[src/rtl/mips_isa_pkg.sv]
// ---------------------------------------------------------------------------
// mips_isa_pkg
// Shared MIPS instruction-set definitions used by both the instruction
// writer (encode side) and the fetch/decode path (decode side):
//   - instruction format codes (R / I / J / illegal)
//   - bit positions of every instruction field in the 32-bit word
//   - the R-type primary opcode
//   - the writer FSM state encoding
// ---------------------------------------------------------------------------
package mips_isa_pkg;

    // Format selector codes carried on the fmt input
    localparam logic [1:0] FMT_R   = 2'd0;
    localparam logic [1:0] FMT_I   = 2'd1;
    localparam logic [1:0] FMT_J   = 2'd2;
    localparam logic [1:0] FMT_ILL = 2'd3;

    // Field positions inside the 32-bit instruction word
    localparam int OPC_MSB   = 32'd31;
    localparam int OPC_LSB   = 32'd26;
    localparam int RS_MSB    = 32'd25;
    localparam int RS_LSB    = 32'd21;
    localparam int RT_MSB    = 32'd20;
    localparam int RT_LSB    = 32'd16;
    localparam int RD_MSB    = 32'd15;
    localparam int RD_LSB    = 32'd11;
    localparam int SHAMT_MSB = 32'd10;
    localparam int SHAMT_LSB = 32'd6;
    localparam int FUNCT_MSB = 32'd5;
    localparam int FUNCT_LSB = 32'd0;
    localparam int IMM_MSB   = 32'd15;
    localparam int IMM_LSB   = 32'd0;
    localparam int TGT_MSB   = 32'd25;
    localparam int TGT_LSB   = 32'd0;

    // All R-type instructions share the zero primary opcode
    localparam logic [5:0] OPC_RTYPE = 6'b000000;

    // Writer session states
    typedef enum logic [1:0] {
        ST_IDLE   = 2'd0,
        ST_ACCEPT = 2'd1,
        ST_WRITE  = 2'd2,
        ST_DONE   = 2'd3
    } state_t;

endpackage

[src/rtl/mips_instr_pack.sv]
// ---------------------------------------------------------------------------
// mips_instr_pack
// Purely combinational encoder: places the decoded MIPS fields into a 32-bit
// instruction word according to the selected format.
// Ports:
//   fmt                      format selector (R/I/J/illegal)
//   opcode, rs, rt, rd,
//   shamt, funct, imm,
//   target                   instruction fields
//   word                     encoded instruction (zero for illegal fmt)
//   illegal                  high when fmt does not name a legal format
// ---------------------------------------------------------------------------
module mips_instr_pack
    import mips_isa_pkg::*;
(
    input  logic [1:0]  fmt,
    input  logic [5:0]  opcode,
    input  logic [4:0]  rs,
    input  logic [4:0]  rt,
    input  logic [4:0]  rd,
    input  logic [4:0]  shamt,
    input  logic [5:0]  funct,
    input  logic [15:0] imm,
    input  logic [25:0] target,
    output logic [31:0] word,
    output logic        illegal
);

    // Field placement per format; R-type ignores the opcode input
    always_comb begin
        word    = 32'h0000_0000;
        illegal = 1'b0;
        case (fmt)
            FMT_R: begin
                word[OPC_MSB:OPC_LSB]     = OPC_RTYPE;
                word[RS_MSB:RS_LSB]       = rs;
                word[RT_MSB:RT_LSB]       = rt;
                word[RD_MSB:RD_LSB]       = rd;
                word[SHAMT_MSB:SHAMT_LSB] = shamt;
                word[FUNCT_MSB:FUNCT_LSB] = funct;
            end
            FMT_I: begin
                word[OPC_MSB:OPC_LSB] = opcode;
                word[RS_MSB:RS_LSB]   = rs;
                word[RT_MSB:RT_LSB]   = rt;
                word[IMM_MSB:IMM_LSB] = imm;
            end
            FMT_J: begin
                word[OPC_MSB:OPC_LSB] = opcode;
                word[TGT_MSB:TGT_LSB] = target;
            end
            FMT_ILL: begin
                illegal = 1'b1;
            end
            default: begin
                illegal = 1'b1;
            end
        endcase
    end

endmodule

[src/rtl/mips_instr_writer.sv]
// ---------------------------------------------------------------------------
// mips_instr_writer
// Accepts decoded MIPS field bundles over a valid/ready handshake, encodes
// each into a 32-bit instruction and writes the words to consecutive
// instruction-memory addresses starting at a base latched on start.
// Ports:
//   clk, rst_n               clock; synchronous active-low reset
//   start, base_addr, length session start pulse, first byte address, words
//   in_valid / in_ready      field bundle handshake
//   fmt ... target           decoded instruction fields
//   mem_we, mem_addr,
//   mem_wdata, mem_ready     memory write port (held until mem_ready)
//   busy, done, err          status: active, one-cycle completion, sticky
//                            illegal-format flag
//   words_written            words committed in the current session
// ---------------------------------------------------------------------------
module mips_instr_writer
    import mips_isa_pkg::*;
#(
    parameter int ADDR_W = 32,
    parameter int CNT_W  = 16
) (
    input  logic              clk,
    input  logic              rst_n,
    input  logic              start,
    input  logic [ADDR_W-1:0] base_addr,
    input  logic [CNT_W-1:0]  length,
    input  logic              in_valid,
    output logic              in_ready,
    input  logic [1:0]        fmt,
    input  logic [5:0]        opcode,
    input  logic [4:0]        rs,
    input  logic [4:0]        rt,
    input  logic [4:0]        rd,
    input  logic [4:0]        shamt,
    input  logic [5:0]        funct,
    input  logic [15:0]       imm,
    input  logic [25:0]       target,
    output logic              mem_we,
    output logic [ADDR_W-1:0] mem_addr,
    output logic [31:0]       mem_wdata,
    input  logic              mem_ready,
    output logic              busy,
    output logic              done,
    output logic              err,
    output logic [CNT_W-1:0]  words_written
);

    localparam logic [CNT_W-1:0]  CNT_ZERO  = {CNT_W{1'b0}};
    localparam logic [CNT_W-1:0]  CNT_ONE   = CNT_W'(32'd1);
    localparam logic [CNT_W-1:0]  CNT_MAX   = {CNT_W{1'b1}};
    localparam logic [ADDR_W-1:0] ADDR_ZERO = {ADDR_W{1'b0}};
    localparam logic [ADDR_W-1:0] ADDR_STEP = ADDR_W'(32'd4);

    state_t             state_r;
    logic [CNT_W-1:0]   remaining_r;
    logic [31:0]        pack_word_s;
    logic               pack_illegal_s;

    mips_instr_pack u_pack (
        .fmt     (fmt),
        .opcode  (opcode),
        .rs      (rs),
        .rt      (rt),
        .rd      (rd),
        .shamt   (shamt),
        .funct   (funct),
        .imm     (imm),
        .target  (target),
        .word    (pack_word_s),
        .illegal (pack_illegal_s)
    );

    // Session FSM; every output is registered and updated alongside the state
    always_ff @(posedge clk) begin
        if (!rst_n) begin
            state_r       <= ST_IDLE;
            remaining_r   <= CNT_ZERO;
            in_ready      <= 1'b0;
            mem_we        <= 1'b0;
            mem_addr      <= ADDR_ZERO;
            mem_wdata     <= 32'h0000_0000;
            busy          <= 1'b0;
            done          <= 1'b0;
            err           <= 1'b0;
            words_written <= CNT_ZERO;
        end else begin
            case (state_r)
                ST_IDLE: begin
                    done   <= 1'b0;
                    mem_we <= 1'b0;
                    if (start) begin
                        mem_addr      <= base_addr;
                        remaining_r   <= length;
                        err           <= 1'b0;
                        words_written <= CNT_ZERO;
                        busy          <= 1'b1;
                        if (length == CNT_ZERO) begin
                            // Empty session: report completion right away
                            state_r  <= ST_DONE;
                            done     <= 1'b1;
                            in_ready <= 1'b0;
                        end else begin
                            state_r  <= ST_ACCEPT;
                            in_ready <= 1'b1;
                        end
                    end else begin
                        state_r  <= ST_IDLE;
                        busy     <= 1'b0;
                        in_ready <= 1'b0;
                    end
                end
                ST_ACCEPT: begin
                    if (in_valid && in_ready) begin
                        if (pack_illegal_s) begin
                            // Bundle is swallowed; address and count untouched
                            err     <= 1'b1;
                            state_r <= ST_ACCEPT;
                        end else begin
                            mem_wdata <= pack_word_s;
                            mem_we    <= 1'b1;
                            in_ready  <= 1'b0;
                            state_r   <= ST_WRITE;
                        end
                    end else begin
                        state_r <= ST_ACCEPT;
                    end
                end
                ST_WRITE: begin
                    if (mem_ready) begin
                        mem_we      <= 1'b0;
                        mem_addr    <= mem_addr + ADDR_STEP;
                        remaining_r <= remaining_r - CNT_ONE;
                        if (words_written != CNT_MAX) begin
                            words_written <= words_written + CNT_ONE;
                        end else begin
                            words_written <= CNT_MAX;
                        end
                        if (remaining_r == CNT_ONE) begin
                            state_r <= ST_DONE;
                            done    <= 1'b1;
                        end else begin
                            state_r  <= ST_ACCEPT;
                            in_ready <= 1'b1;
                        end
                    end else begin
                        // Hold address/data/strobe until memory takes the word
                        state_r <= ST_WRITE;
                    end
                end
                ST_DONE: begin
                    done     <= 1'b0;
                    busy     <= 1'b0;
                    in_ready <= 1'b0;
                    mem_we   <= 1'b0;
                    state_r  <= ST_IDLE;
                end
                default: begin
                    state_r  <= ST_IDLE;
                    in_ready <= 1'b0;
                    mem_we   <= 1'b0;
                    busy     <= 1'b0;
                    done     <= 1'b0;
                end
            endcase
        end
    end

endmodule

[config.mk]
export PLATFORM = asap7
export DESIGN_NAME = mips_instr_writer
export DESIGN_NICKNAME = d
export VERILOG_FILES = /design/src/rtl/mips_isa_pkg.sv /design/src/rtl/mips_instr_pack.sv /design/src/rtl/mips_instr_writer.sv
export SDC_FILE = /design/constraint.sdc
export NUM_CORES = 1
export LEC_CHECK = 0
export BUFFER_PORTS_ARGS = -buffer_cell BUFx2_ASAP7_75t_R
export CORE_ASPECT_RATIO = 1.4
export CORE_UTILIZATION = 35
export CORNER = WC
export CTS_BUF_LIST = BUFx8_ASAP7_75t_R
export DETAILED_ROUTE_END_ITERATION = 10
export GPL_TIMING_DRIVEN = 0
export PLACE_DENSITY = 0.69
export SYNTH_ARGS = -nofsm -noshare
export SYNTH_HDL_FRONTEND = slang
export SYNTH_SLANG_ARGS = --single-unit
[constraint.sdc]
# times in ps, capacitances in fF
create_clock -name clk -period 1330 [get_ports clk]
set_clock_uncertainty 5 [all_clocks]
set_input_delay 199.5 -clock clk [delete_from_list [all_inputs] [get_ports clk]]
set_output_delay 199.5 -clock clk [all_outputs]
set_load 0.5 [all_outputs]
Yosys cells after proc, flatten, opt, wreduce, memory -nomap -nowiden:

Index checks and enable logic that the tools add are counted.

* add/sub/neg operators: 3
* bitwise gates (word level): 1
* muxes and demuxes: 41
* eq/ne operators: 15
* reduce and logical (&&, ||, !) cells: 15

Operators by type and width (count)
* 32-bit one-hot mux with 3 select lines: 1
* 16-bit two-way mux: 5
* 32-bit two-way mux: 2
* 16-bit one-hot mux with 2 select lines: 2
* 32-bit one-hot mux with 2 select lines: 1
* 32-bit by 3-bit adder with 32-bit output (second input constant): 1
* 1-bit two-way mux: 18
* 16-bit by 1-bit adder with 16-bit output (second input constant): 1
* 16-bit by 1-bit equality test with 1-bit output (second input constant): 1
* 16-bit zero test: 1
* 16-bit != test (second input constant): 1
* 16-bit by 1-bit subtractor with 16-bit output (second input constant): 1
* 2-bit != test (second input constant): 7
* 2-bit two-way mux: 6
* 3-bit AND reduction: 4
* 2-bit equality test (second input constant): 4
* 2-bit one-hot mux with 4 select lines: 1
* 4-bit AND reduction: 2
* 1-bit one-hot mux with 3 select lines: 2
* 2-bit nonzero test: 3
* 2-bit by 1-bit equality test with 1-bit output (second input constant): 2
* 2-bit zero test: 2
* 1-bit one-hot mux with 2 select lines: 2
* 1-bit one-hot mux with 4 select lines: 1
* 4 further kinds: 4

* bits in registers: 103
* input port bits: 129
* output and inout port bits: 85

Longest topological paths before layout:

Gate-level depths: netlist (run 1).

* depth after elaboration: 5
* gate-level depth with buffers: 8

Hierarchy:

Synthesis (run 1) repeated with hierarchy kept, for this count alone.

* cells, all modules: 866
* area, all modules: 99.173 µm²

By module, submodules not included
* mips_instr_writer: area each 90.804 µm², cells an instance 790, instances 1
* mips_instr_pack: area each 8.369 µm², cells an instance 76, instances 1

Worst setup path before layout (run 1):

Ideal clock, no wire load.

* kind: input port to flip-flop
* from: input start
* to: register remaining_r[2]
* data required time: 1295.1 ps
* stages on the path: 7
* arrival time: 479.5 ps
* setup time: 29.9 ps
* buffers on the path: 2
* slack: 815.7 ps
* path through: AND2x2 AO21x1 AND2x2 BUFx2 BUFx2 AO21x1 AOI21x1

* cells in the longest elaborated chain, start to end: 2

RTL lines
* from (decl): RTL line mips_instr_writer.sv:25 `input logic start,`
* 2-bit != test (no line)
* 3-bit AND reduction (no line)
* to (signal assigned): RTL line mips_instr_writer.sv:94 `remaining_r <= length;`
* to (signal assigned): RTL line mips_instr_writer.sv:133 `remaining_r <= remaining_r - CNT_ONE;`
* to (decl): RTL line mips_instr_writer.sv:56 `logic [CNT_W-1:0] remaining_r;`

No other way between the ends.
A chain may end at the register's enable or synchronous reset.

Final worst setup path (run 1):

* from: input start
* to: register mem_addr[26]

* cells in the longest elaborated chain, start to end: 2

RTL lines
* 2-bit != test (no line)
* 3-bit AND reduction (no line)
* to (signal assigned): RTL line mips_instr_writer.sv:93 `mem_addr <= base_addr;`
* to (signal assigned): RTL line mips_instr_writer.sv:132 `mem_addr <= mem_addr + ADDR_STEP;`
* to (decl): RTL line mips_instr_writer.sv:40 `output logic [ADDR_W-1:0] mem_addr,`

No other way between the ends.

==> impl_results.md, run 1 <==
* Gates resized, CTS repair at 0
* VDD IR max at 0.625 mV
* WS Path Type: input pin to register
* Mapped cell area at 95.4 µm²
* IO Pins at 214
* Post-layout util at 0.434
* LEAKAGE at 1530 nW
* Crit start category: input pin
* CP peak stage delay at 70 ps
* Pwr Density at 1780 mW/mm²
* R2r setup slk at 796 ps
* Synth Instances at 815
* Via count at 8,706
* Final wirelength at 2920 µm
* CP max stage cell: BUFx2
* Post-layout min period at 560 ps
* Worst Path Buf+Inv at 3
* Grt total ovfl at 0
* Area of the multi-input gates at 52.6 µm²
* Reg-to-Reg End: mem_addr[26]$_SDFFE_PN0P_
* Final setup violation count at 0
* CP dominant cell by count: BUFx2
* WP data required at 1384 ps
* Number of global-route vias before repair at 8,116
* Worst-path maximum fanout at 10
* Post-synthesis sequential area ratio at 0.315
* CP endpoint kind: register
* Core area at 270 µm²
* Avg Cell Area, Syn at 0.117 µm²
* RSZ-0062 raised after global routing: no
* Reg2Reg Depth at 7
* Slew Limit Fails at 0
* Final net count at 1,168
* Die W at 16.0 µm
* Hold Buf Count CTS at 0
* WHS Endpoint: mem_addr[29]$_SDFFE_PN0P_
* Rel. slew slack at 0.454
* Worst-path cell chain: BUFx2 > AND2x2 > AO21x1 > AND2x2 > BUFx2 > BUFx2 > OA21x2 > OA21x2
* Share of layout cells above drive strength 1 at 0.482
* Highest clock rate at 1790 MHz
* 1st-iter DRT viols at 194
* HP Start: mem_addr[29]$_SDFFE_PN0P_
* Worst-margin pin slew at 175 ps
* Port bufs at 213
* First-pass GRT wire length at 4280 µm
* Root buf cell: BUFx8
* Final number of hold-violating endpoints at 0
* Routed wire per std cell at 2.46 µm
* Status: completed
* Area grow syn2layout at 22.8%
* Clock transition at the registers of the reported paths at 28 ps
* Synth Net Count at 944
* Die Area at 343 µm²
* Htree depth at 3
* DRC viols at 0
* Filler Cells Inserted at 1,453
* Global-route usage over all layers at 0.102
* Via density at 7.33
* Fin crit share at 0.421
* Synth Register Bits at 103
* Die Ht at 21.5 µm
* Post-CTS Setup Repair Bufs at 0
* Rows at 72
* Clk Latency, worst-skew pair at 80 ps
* Largest net degree at the start of global routing at 16
* Placer Congestion at 0.589
* Reg2Reg Launch Point: state_r[1]$_SDFF_PN0_
* Register area at 30.0 µm²
* # diodes at 0
* Commonest cells after routing, fill and taps aside: BUFx2 (316), INVx1 (104), DFFHQNx1 (103)
* Worst Hold Path Cells at 1
* Max-Cap Viols at 0
* ANT nets after route at 0
* Clk sink count at 103
* DRT Pass-1 Iters at 4
* DP HPWL at 2280 µm
* Num CTS Buffers at 9
* Syn. warnings at 1
* Most common cell after layout, fill and taps aside: BUFx2
* Starting Density at 0.353
* Setup TNS at 0 ps
* CTS tree: built
* Cell family with most CP delay: buffers and inverters
* Critical path arrival at 614 ps
* Clock Path Buffers at 2
* Yosys cell types at 36
* Hold crit path type: register to register
==> per-stage QoR <==
| step | total power, mW | area, µm² | hold WS, ps | instances | setup slack [ps] |
|---|---|---|---|---|---|
| finish | 0.209 | 117 | 88.1 | 1187 | 770 |
| global route | 0.214 | 117 | 95.3 | 1187 | 766 |
| CTS | 0.208 | 117 | 89.5 | 1187 | 783 |
| detailed placement | 0.164 | 115 | 89.4 | 1172 | 691 |
| global placement | 0.164 | 115 | 88.9 | 1172 | 692 |
| floorplan | 0.144 | 95.4 | 82.9 | 815 | 816 |
==> routing by layer <==
| layer | share of wire | GRT usage | wire, µm |
|---|---|---|---|
| M2 | 0.33 | 0.205 | 977 |
| M3 | 0.50 | 0.214 | 1460 |
| M4 | 0.10 | 0.0318 | 292 |
| M5 | 0.065 | 0.0442 | 191 |
| M6 | 0 | 0 | 0 |
| M7 | 0 | 0 | 0 |
==> kinds of logic after synthesis <==
logic type	share of synthesized area
XOR/XNOR	0.00505
AO/OA/AOI/OAI	0.327
AND/OR/NAND/NOR	0.220
flip-flops	0.315
buffers and inverters	0.133
==> where the power goes <==
group          internal [mW]  leakage (nW)  switching [mW]
clock                 0.0209          36.9          0.0249
combinational         0.0360          1230          0.0357
sequential            0.0827           270         0.00679
total                  0.140          1530          0.0674
==> worst max-delay path by stage <==
stage	start	slack, ps	endpoint	cells after the start
floorplan	start	816	remaining_r[2]$_SDFFE_PN0P_	7
global placement	start	692	mem_addr[24]$_SDFFE_PN0P_	8
detailed placement	start	691	mem_addr[26]$_SDFFE_PN0P_	8
CTS	start	783	mem_addr[26]$_SDFFE_PN0P_	8
global route	start	766	mem_addr[26]$_SDFFE_PN0P_	8
finish	start	770	mem_addr[26]$_SDFFE_PN0P_	8
==> layout make-up <==
| cell class | instances | area share |
|---|---|---|
| Buffer | 109 | 0.0701 |
| Clock buffer | 10 | 0.0149 |
| Clock inverter | 5 | 0.00261 |
| Inverter | 103 | 0.0385 |
| Multi-Input combinational cell | 500 | 0.449 |
| Sequential cell | 103 | 0.256 |
| Tap cell | 144 | 0.0358 |
| Timing Repair Buffer | 213 | 0.133 |
==> cell usage after synthesis (all sizes together) <==
cell	n	area share
NOR3	4	0.0067
OA21	39	0.042
AO221	30	0.046
AO21	73	0.067
OAI21	17	0.021
DFFHQN	103	0.31
OA211	52	0.064
OAI22	3	0.0046
AND3	25	0.023
AND2	49	0.045
XNOR2	2	0.0034
XOR2	1	0.0017
AOI221	2	0.0043
OA22	1	0.0015
NAND3	1	0.0017
OR2	18	0.018
AO32	22	0.027
AND4	15	0.016
NOR2	14	0.013
INV	103	0.047
AO31	1	0.0024
AO22	9	0.012
AOI211	8	0.015
OR5	5	0.0063
NAND2	30	0.028
OR3	28	0.026
BUF	109	0.086
AOI21	17	0.021
OR4	28	0.030
AND5	6	0.0073
==> flip-flops by register name (all words and copies together), names as in the netlist <==
name	flops
state_r	2
words_written	16
err	1
remaining_r	16
busy	1
mem_we	1
done	1
in_ready	1
mem_addr	32
mem_wdata	32
(Power assumes the default switching activity.)
==> inputs of run 2 (changes only) <==
--- a/config.mk
+++ b/config.mk
@@ -5,6 +5,7 @@
 export SDC_FILE = /design/constraint.sdc
 export NUM_CORES = 1
 export LEC_CHECK = 0
+export ABC_AREA = 1
 export BUFFER_PORTS_ARGS = -buffer_cell BUFx2_ASAP7_75t_R
 export CORE_ASPECT_RATIO = 1.4
 export CORE_UTILIZATION = 35
@@ -12,7 +13,7 @@
 export CTS_BUF_LIST = BUFx8_ASAP7_75t_R
 export DETAILED_ROUTE_END_ITERATION = 10
 export GPL_TIMING_DRIVEN = 0
-export PLACE_DENSITY = 0.69
+export PLACE_DENSITY = 0.7
 export SYNTH_ARGS = -nofsm -noshare
 export SYNTH_HDL_FRONTEND = slang
 export SYNTH_SLANG_ARGS = --single-unit
==> constraint.sdc (replaced) <==
# times in ps, capacitances in fF
create_clock -name clk -period 450 [get_ports clk]
set_clock_uncertainty 5 [all_clocks]
set_input_delay 67.5 -clock clk [delete_from_list [all_inputs] [get_ports clk]]
set_output_delay 67.5 -clock clk [all_outputs]
set_load 0.5 [all_outputs]
==> run 2 against run 1 <==
  * Clock power increased to 3.1 times the previous value
  * Power increased to 3.2 times the previous value
  * Count of clock-buffer cells in the layout decreased by 1
  * Worst setup slack got worse by 760 ps
  * Cell count increased by 4.5%
  * Non-clock buffer count decreased by 60
  * Core utilization about the same
  * Critical path type is now register to register
==> impl_results.md, run 2 <==
* Post-layout util at 0.435 (+0.000455)
* Critical path arrival at 492 ps (-122 ps)
* Synth Net Count at 989 (+4.8%)
* HP Start: base_addr[29]
* Final wirelength at 2650 µm (-9.1%)
* CP endpoint kind: register
* Filler Cells Inserted at 1,594 (+9.7%)
* Ys async rst share at 0 (unchanged)
* IO Pins at 214 (unchanged)
* Post-DP Area at 120 µm² (+4.6%)
* WP data required at 506 ps (-878 ps)
* CP max stage cell: DFFHQNx1
* Commonest cells after routing, fill and taps aside: BUFx2 (249), INVx1 (113), DFFHQNx1 (103)
* CTS tree: built
* Ys flop type: DFFHQNx1
* RSZ-0062 raised after global routing: no
* Synth area leaders: DFFHQNx1 (30%), OA21x2 (9.8%), AOI21x1 (9.3%), NOR2x1 (7.5%), NAND2x1 (7.0%)
* Hold crit path type: input pin to register
* ANT nets after route at 0 (unchanged)
* Via count at 8,177 (-6.1%)
* Worst-path maximum fanout at 10 (unchanged)
* Rel. slew slack at 0.613 (+0.160)
* Pre-CTS setup slack at -20.3 ps (-711 ps)
* Die Ht at 22.1 µm (+2.5%)
* Cell family with most CP delay: buffers and inverters
* Number of global-route vias before repair at 8,016 (-1.2%)
* Post-layout min period at 436 ps
* Most numerous cell in the Yosys netlist: INVx1
* DRC viols at 0 (unchanged)
* Mapped cell area at 101 µm² (+5.5%)
* First-pass GRT wire length at 4050 µm (-5.4%)
* Clock Path Buffers at 2 (unchanged)
* Reg2Reg Depth at 6 (-1)
* Crit start category: register
* Routed wire per std cell at 2.14 µm (-13%)
* Placer Congestion at 0.571 (-3.0%)
* # diodes at 0 (unchanged)
* Clock transition at the registers of the reported paths at 31 ps (+4 ps)
* Worst Setup SP: state_r[1]$_SDFF_PN0_
* Hold Buf Count CTS at 0 (unchanged)
* Htree depth at 3 (unchanged)
* Reg2Reg Launch Point: state_r[1]$_SDFF_PN0_
* Core area at 285 µm² (+5.6%)
* CP peak stage delay at 101 ps (+31 ps)
* Area grow syn2layout at 23.0%
* Placed cells at 1,220 (+4.1%)
* Worst setup endpoint: remaining_r[13]$_SDFFE_PN0P_
* Synth Instances at 860 (+5.5%)
* Post-synthesis sequential area ratio at 0.298 (-0.0166)
* Synth Register Bits at 103 (unchanged)
* Global-route usage over all layers at 0.0894 (-0.0125)
* Cell area after layout at 124 µm² (+5.7%)
* Final number of hold-violating endpoints at 0 (unchanged)
* WP depth at 6 (-2)
* DP HPWL at 2160 µm (-5.1%)
* Clk Latency, worst-skew pair at 83 ps (+3 ps)
* DRT Pass-1 Iters at 4 (unchanged)
* Clk sink count at 103 (unchanged)
* Die W at 16.3 µm (+2.4%)
* Largest net degree at the start of global routing at 19 (+3)
* Num CTS Buffers at 9 (unchanged)
* Setup TNS at 0 ps (unchanged)
* Die Area at 360 µm² (+4.9%)
* Register area at 30.0 µm² (unchanged)
* Fin crit share at 0.968
* Syn. warnings at 1 (unchanged)
* Grt total ovfl at 0 (unchanged)
* Starting Density at 0.353 (about the same)
* Root buf cell: BUFx8
* Max-Cap Viols at 0 (unchanged)
* Worst-path cell chain: BUFx3 > NOR2x2 > BUFx2 > BUFx2 > OAI22x1 > AOI21x1
* Area of the multi-input gates at 62.1 µm² (+18%)
* Reg-to-Reg End: remaining_r[13]$_SDFFE_PN0P_
* Port bufs at 212 (-0.47%)
* WS Path Type: register to register
* Slew Limit Fails at 0 (unchanged)
* Dominant cell type by area after synthesis: DFFHQNx1
* LEAKAGE at 1510 nW (-1.5%)
* Highest clock rate at 2300 MHz
* Share of layout cells above drive strength 1 at 0.400 (-0.0824)
* Status: completed
* Final net count at 1,217 (+4.2%)
* 1st-iter DRT viols at 156 (-20%)
* Design Power at 0.663 mW (+220%)
* Worst Path Buf+Inv at 3 (unchanged)
* Final setup violation count at 0 (unchanged)
* VDD IR max at 1.63 mV (+160%)
* Largest regs: mem_addr (32), mem_wdata (32)
* Worst-margin pin slew at 124 ps (-51.1 ps)
* Synth top area share at 0.298 (-0.0166)
* Final worst slack at 14.5 ps (-755 ps)
* Most common cell after layout, fill and taps aside: BUFx2
* CP dominant cell by count: BUFx2
* Fin Hold WS at 12.3 ps (-75.8 ps)
* R2r setup slk at 14 ps (-782 ps)
* Pwr Density at 5360 mW/mm² (+200%)
* Avg Cell Area, Syn at 0.117 µm² (about the same)
* Rows at 74 (+2.8%)
* Yosys cell types at 31 (-14%)
* Non-Filler Instances at 1,241 (+4.5%)
* Via density at 6.59 (-10%)
* Top post-synthesis cells by count: INVx1 (113), DFFHQNx1 (103), OA21x2 (97)
## run 2: changes by cell type after synthesis, sizes merged, moves of 23 or more
cell	previous run	this run
BUF	109	45
OR4	28	5
OA21	39	97
NOR2	14	87
NAND2	30	83
OA211	52	3
OR3	28	3
AOI21	17	80
## run 2: layout make-up
cell class	instances	area share
Tap cell	148	0.0349
Clock inverter	7	0.00718
Inverter	119	0.0427
Sequential cell	103	0.243
Multi-Input combinational cell	593	0.502
Clock buffer	9	0.0127
Timing Repair Buffer	217	0.128
Buffer	45	0.0301
## run 2: cells by family (layout without fill, tap and decap cells)
family          after synthesis  after routing  share of synthesized area
buf+inv                     164            397                     0.0894
simple gates                263            263                      0.250
xor+xnor                     11             11                     0.0175
compound gates              319            319                      0.344
flops                       103            103                      0.298
## run 2: worst min-delay path by stage
stage                                      endpoint  slack [ps]  cells past startpoint
after detailed placement      in_ready$_SDFFE_PN0P_          78                      1
after global routing      mem_addr[29]$_SDFFE_PN0P_          11                      3
after global placement        in_ready$_SDFFE_PN0P_          79                      1
after CTS                 mem_addr[26]$_SDFFE_PN0P_          11                      3
final                     mem_addr[29]$_SDFFE_PN0P_          12                      3
after floorplan               in_ready$_SDFFE_PN0P_          71                      1
## run 2: where the power goes
| part | leakage [nW] | internal, mW | switching (mW) |
|---|---|---|---|
| sequential | 274 | 0.251 | 0.0252 |
| combinational | 1200 | 0.110 | 0.131 |
| clock | 41.1 | 0.0610 | 0.0834 |
## run 2: worst reg2reg max path: cells and delay by family (launching register included)
| kind | cells | stage delay, ps |
|---|---|---|
| buffers and inverters | 3 | 213 |
| flip-flops | 1 | 101 |
| AO/OA/AOI/OAI | 2 | 59 |
| AND/OR/NAND/NOR | 1 | 36 |
## run 2: timing repair
action | CTS | global route
pin swaps | 1 | 1
setup buffers | 2 | 3
resized for setup | 4 | 4
endpoints found under the setup margin | 78 | 39
## run 2: routing by layer
layer  GRT usage  up-vias  routed length [µm]  part of all wire
M2         0.174     4321                 932              0.35
M5        0.0313        2                 131             0.049
M1             -     3314                   -                 -
M3         0.193      417                1350              0.51
M4        0.0357      123                 241             0.091
M6             0        0                   0                 0
M7             0        -                   0                 0
==> inputs of run 3 (changes only) <==
--- a/config.mk
+++ b/config.mk
@@ -14,6 +14,7 @@
 export DETAILED_ROUTE_END_ITERATION = 10
 export GPL_TIMING_DRIVEN = 0
 export PLACE_DENSITY = 0.7
+export REMOVE_ABC_BUFFERS = 1
 export SYNTH_ARGS = -nofsm -noshare
 export SYNTH_HDL_FRONTEND = slang
 export SYNTH_SLANG_ARGS = --single-unit
==> run 3 against run 2 <==
  * Hold slack hardly changed
  * Non-clock buffer count is 11 lower
  * Power rose by 1.5%
  * Sequential power about the same
  * First-iteration DRC count down 22%
  * Clock power about the same
  * Cell area rose by 1.8%
  * Critical path depth is 3 higher
  * Routed wire length fell by 5.7%
==> impl_results.md, run 3 (synthesized netlist as in run 2, its figures left out) <==
* Status: completed
* Slew Limit Fails at 0 (unchanged)
* Worst-path maximum fanout at 13 (+3)
* DRT Pass-1 Iters at 4 (unchanged)
* Hold crit path type: input pin to register
* M4 usage at 0.0443 (+0.00854)
* CTS tree: built
* # diodes at 0 (unchanged)
* Largest net degree at the start of global routing at 33 (+14)
* Max-Cap Viols at 0 (unchanged)
* Largest regs: mem_addr (32), mem_wdata (32)
* Via count at 8,092 (-1.0%)
* CP endpoint kind: register
* Clock transition at the registers of the reported paths at 31 ps (about the same)
* Fin Hold WS at 12.3 ps (+0.0108 ps)
* Number of global-route vias before repair at 7,901 (-1.4%)
* LEAKAGE at 1600 nW (+5.9%)
* Worst Setup SP: state_r[1]$_SDFF_PN0_
* Rows at 74 (unchanged)
* Top Usage Layer GRT: M3
* Placer Congestion at 0.579 (+1.3%)
* Clk Latency, worst-skew pair at 83 ps (about the same)
* Clock Path Buffers at 2 (unchanged)
* Clk sink count at 103 (unchanged)
* Area grow syn2layout at 25.2%
* Most common cell after layout, fill and taps aside: BUFx2
* Final number of hold-violating endpoints at 0 (unchanged)
* Crit start category: register
* Fin crit share at 0.973 (+0.00480)
* Reg2Reg Launch Point: state_r[1]$_SDFF_PN0_
* IO Pins at 214 (unchanged)
* Die Ht at 22.1 µm (unchanged)
* M3 Resource Use GR at 0.175 (-0.0175)
* Root buf cell: BUFx8
* DP HPWL at 1920 µm (-11%)
* Worst-margin pin slew at 257 ps (+133 ps)
* Die Area at 360 µm² (unchanged)
* Worst Hold Path Cells at 3 (unchanged)
* Placed cells at 1,190 (-2.5%)
* WS Path Type: register to register
* Port bufs at 213 (+0.47%)
* VDD IR max at 1.94 mV (+19%)
* Post-layout min period at 438 ps (+2.16 ps)
* Final net count at 1,207 (-0.82%)
* Global-route usage over all layers at 0.0846 (-0.00478)
* Critical path arrival at 495 ps (+3 ps)
* RSZ-0062 raised after global routing: yes
* Non-Filler Instances at 1,231 (-0.81%)
* Share of layout cells above drive strength 1 at 0.400 (about the same)
* ANT nets after route at 0 (unchanged)
* Highest clock rate at 2280 MHz (-0.49%)
* 1st-iter DRT viols at 122 (-22%)
* Post-layout util at 0.442 (+0.00773)
* HP Start: base_addr[27]
* First-pass GRT wire length at 3890 µm (-3.9%)
* DRC viols at 0 (unchanged)
* Die W at 16.3 µm (unchanged)
* Reg2Reg Depth at 9 (+3)
* Grt total ovfl at 0 (unchanged)
* Cell area after layout at 126 µm² (+1.8%)
* Routed wire per std cell at 2.03 µm (-4.9%)
* Via density at 6.57 (-0.24%)
* Final wirelength at 2500 µm (-5.7%)
* Core area at 285 µm² (unchanged)
* Pwr Density at 5340 mW/mm² (-0.25%)
* Rel. slew slack at 0.196 (-0.417)
* Htree depth at 3 (unchanged)
* Routing usage on M2 at 0.168 (-0.00634)
* Starting Density at 0.353 (unchanged)
* Commonest cells after routing, fill and taps aside: BUFx2 (231), INVx1 (110), DFFHQNx1 (102)
* Post-DP Area at 120 µm² (about the same)
* WP data required at 507 ps (about the same)
* Final setup violation count at 0 (unchanged)
* Num CTS Buffers at 9 (unchanged)
[run 3: cell count changes in the layout (fill, tap and decap cells not counted), sizes merged]
cell,change
INV,-2
CKINVDC,+1
NAND2,+1
BUF,-10
[run 3: timing repair]
item	CTS	global route
setup endpoints to repair	87	20
hold buffers	0	0
gates resized for setup	13	7
pin swaps	5	3
setup buffers	15	8
cloned	1	1
[run 3: layer usage]
layer | part of all wire | routed length [µm] | up-vias
M7 | 0 | 0 | -
M6 | 0 | 0 | 0
M5 | 0.033 | 83 | 0
M4 | 0.12 | 308 | 90
M3 | 0.50 | 1240 | 462
M2 | 0.35 | 871 | 4245
M1 | - | - | 3295
[run 3: area by class of cell]
cell class	instances	area, µm²
fill	1449	159
timing repair buffer	251	21.2
tap	148	4.32
clock buffer	10	1.75
sequential	103	30.0
multi-input combinational	594	62.4
inverter	119	5.44
clock inverter	6	0.919
[run 3: critical path, cell delays in order (launching register included)]
cell and delay, ps:
DFFHQNx1 94, BUFx3 42, NOR2x2 30, BUFx16f 38, BUFx2 49, BUFx10 53
NOR2x1 19, AO21x1 33, AND2x2 32, NOR2x1 16
[run 3: worst paths after layout]
check / end / slack, ps
worst max-delay path: mem_addr[23]$_SDFFE_PN0P_ / 12
worst max register to register: mem_addr[23]$_SDFFE_PN0P_ / 12
worst min register to register: in_ready$_SDFFE_PN0P_ / 75
worst min-delay path: mem_addr[27]$_SDFFE_PN0P_ / 12
[run 3: power by group]
part	internal, mW	switching [mW]	total [mW]	leakage (nW)
sequential	0.251	0.0251	0.276	275
combinational	0.121	0.131	0.254	1280
clock	0.0645	0.0790	0.143	40.7
total	0.436	0.235	0.673	1600
[run 3: metrics by stage]
step	setup slack, ps	power, mW	TNS (ps)
finish	12.3	0.673	0
global route	-1.09	0.699	-1.09
CTS	2.76	0.671	0
detailed placement	-268	0.524	-12799
global placement	-668	0.515	-47426
floorplan	-450	0.453	-29388
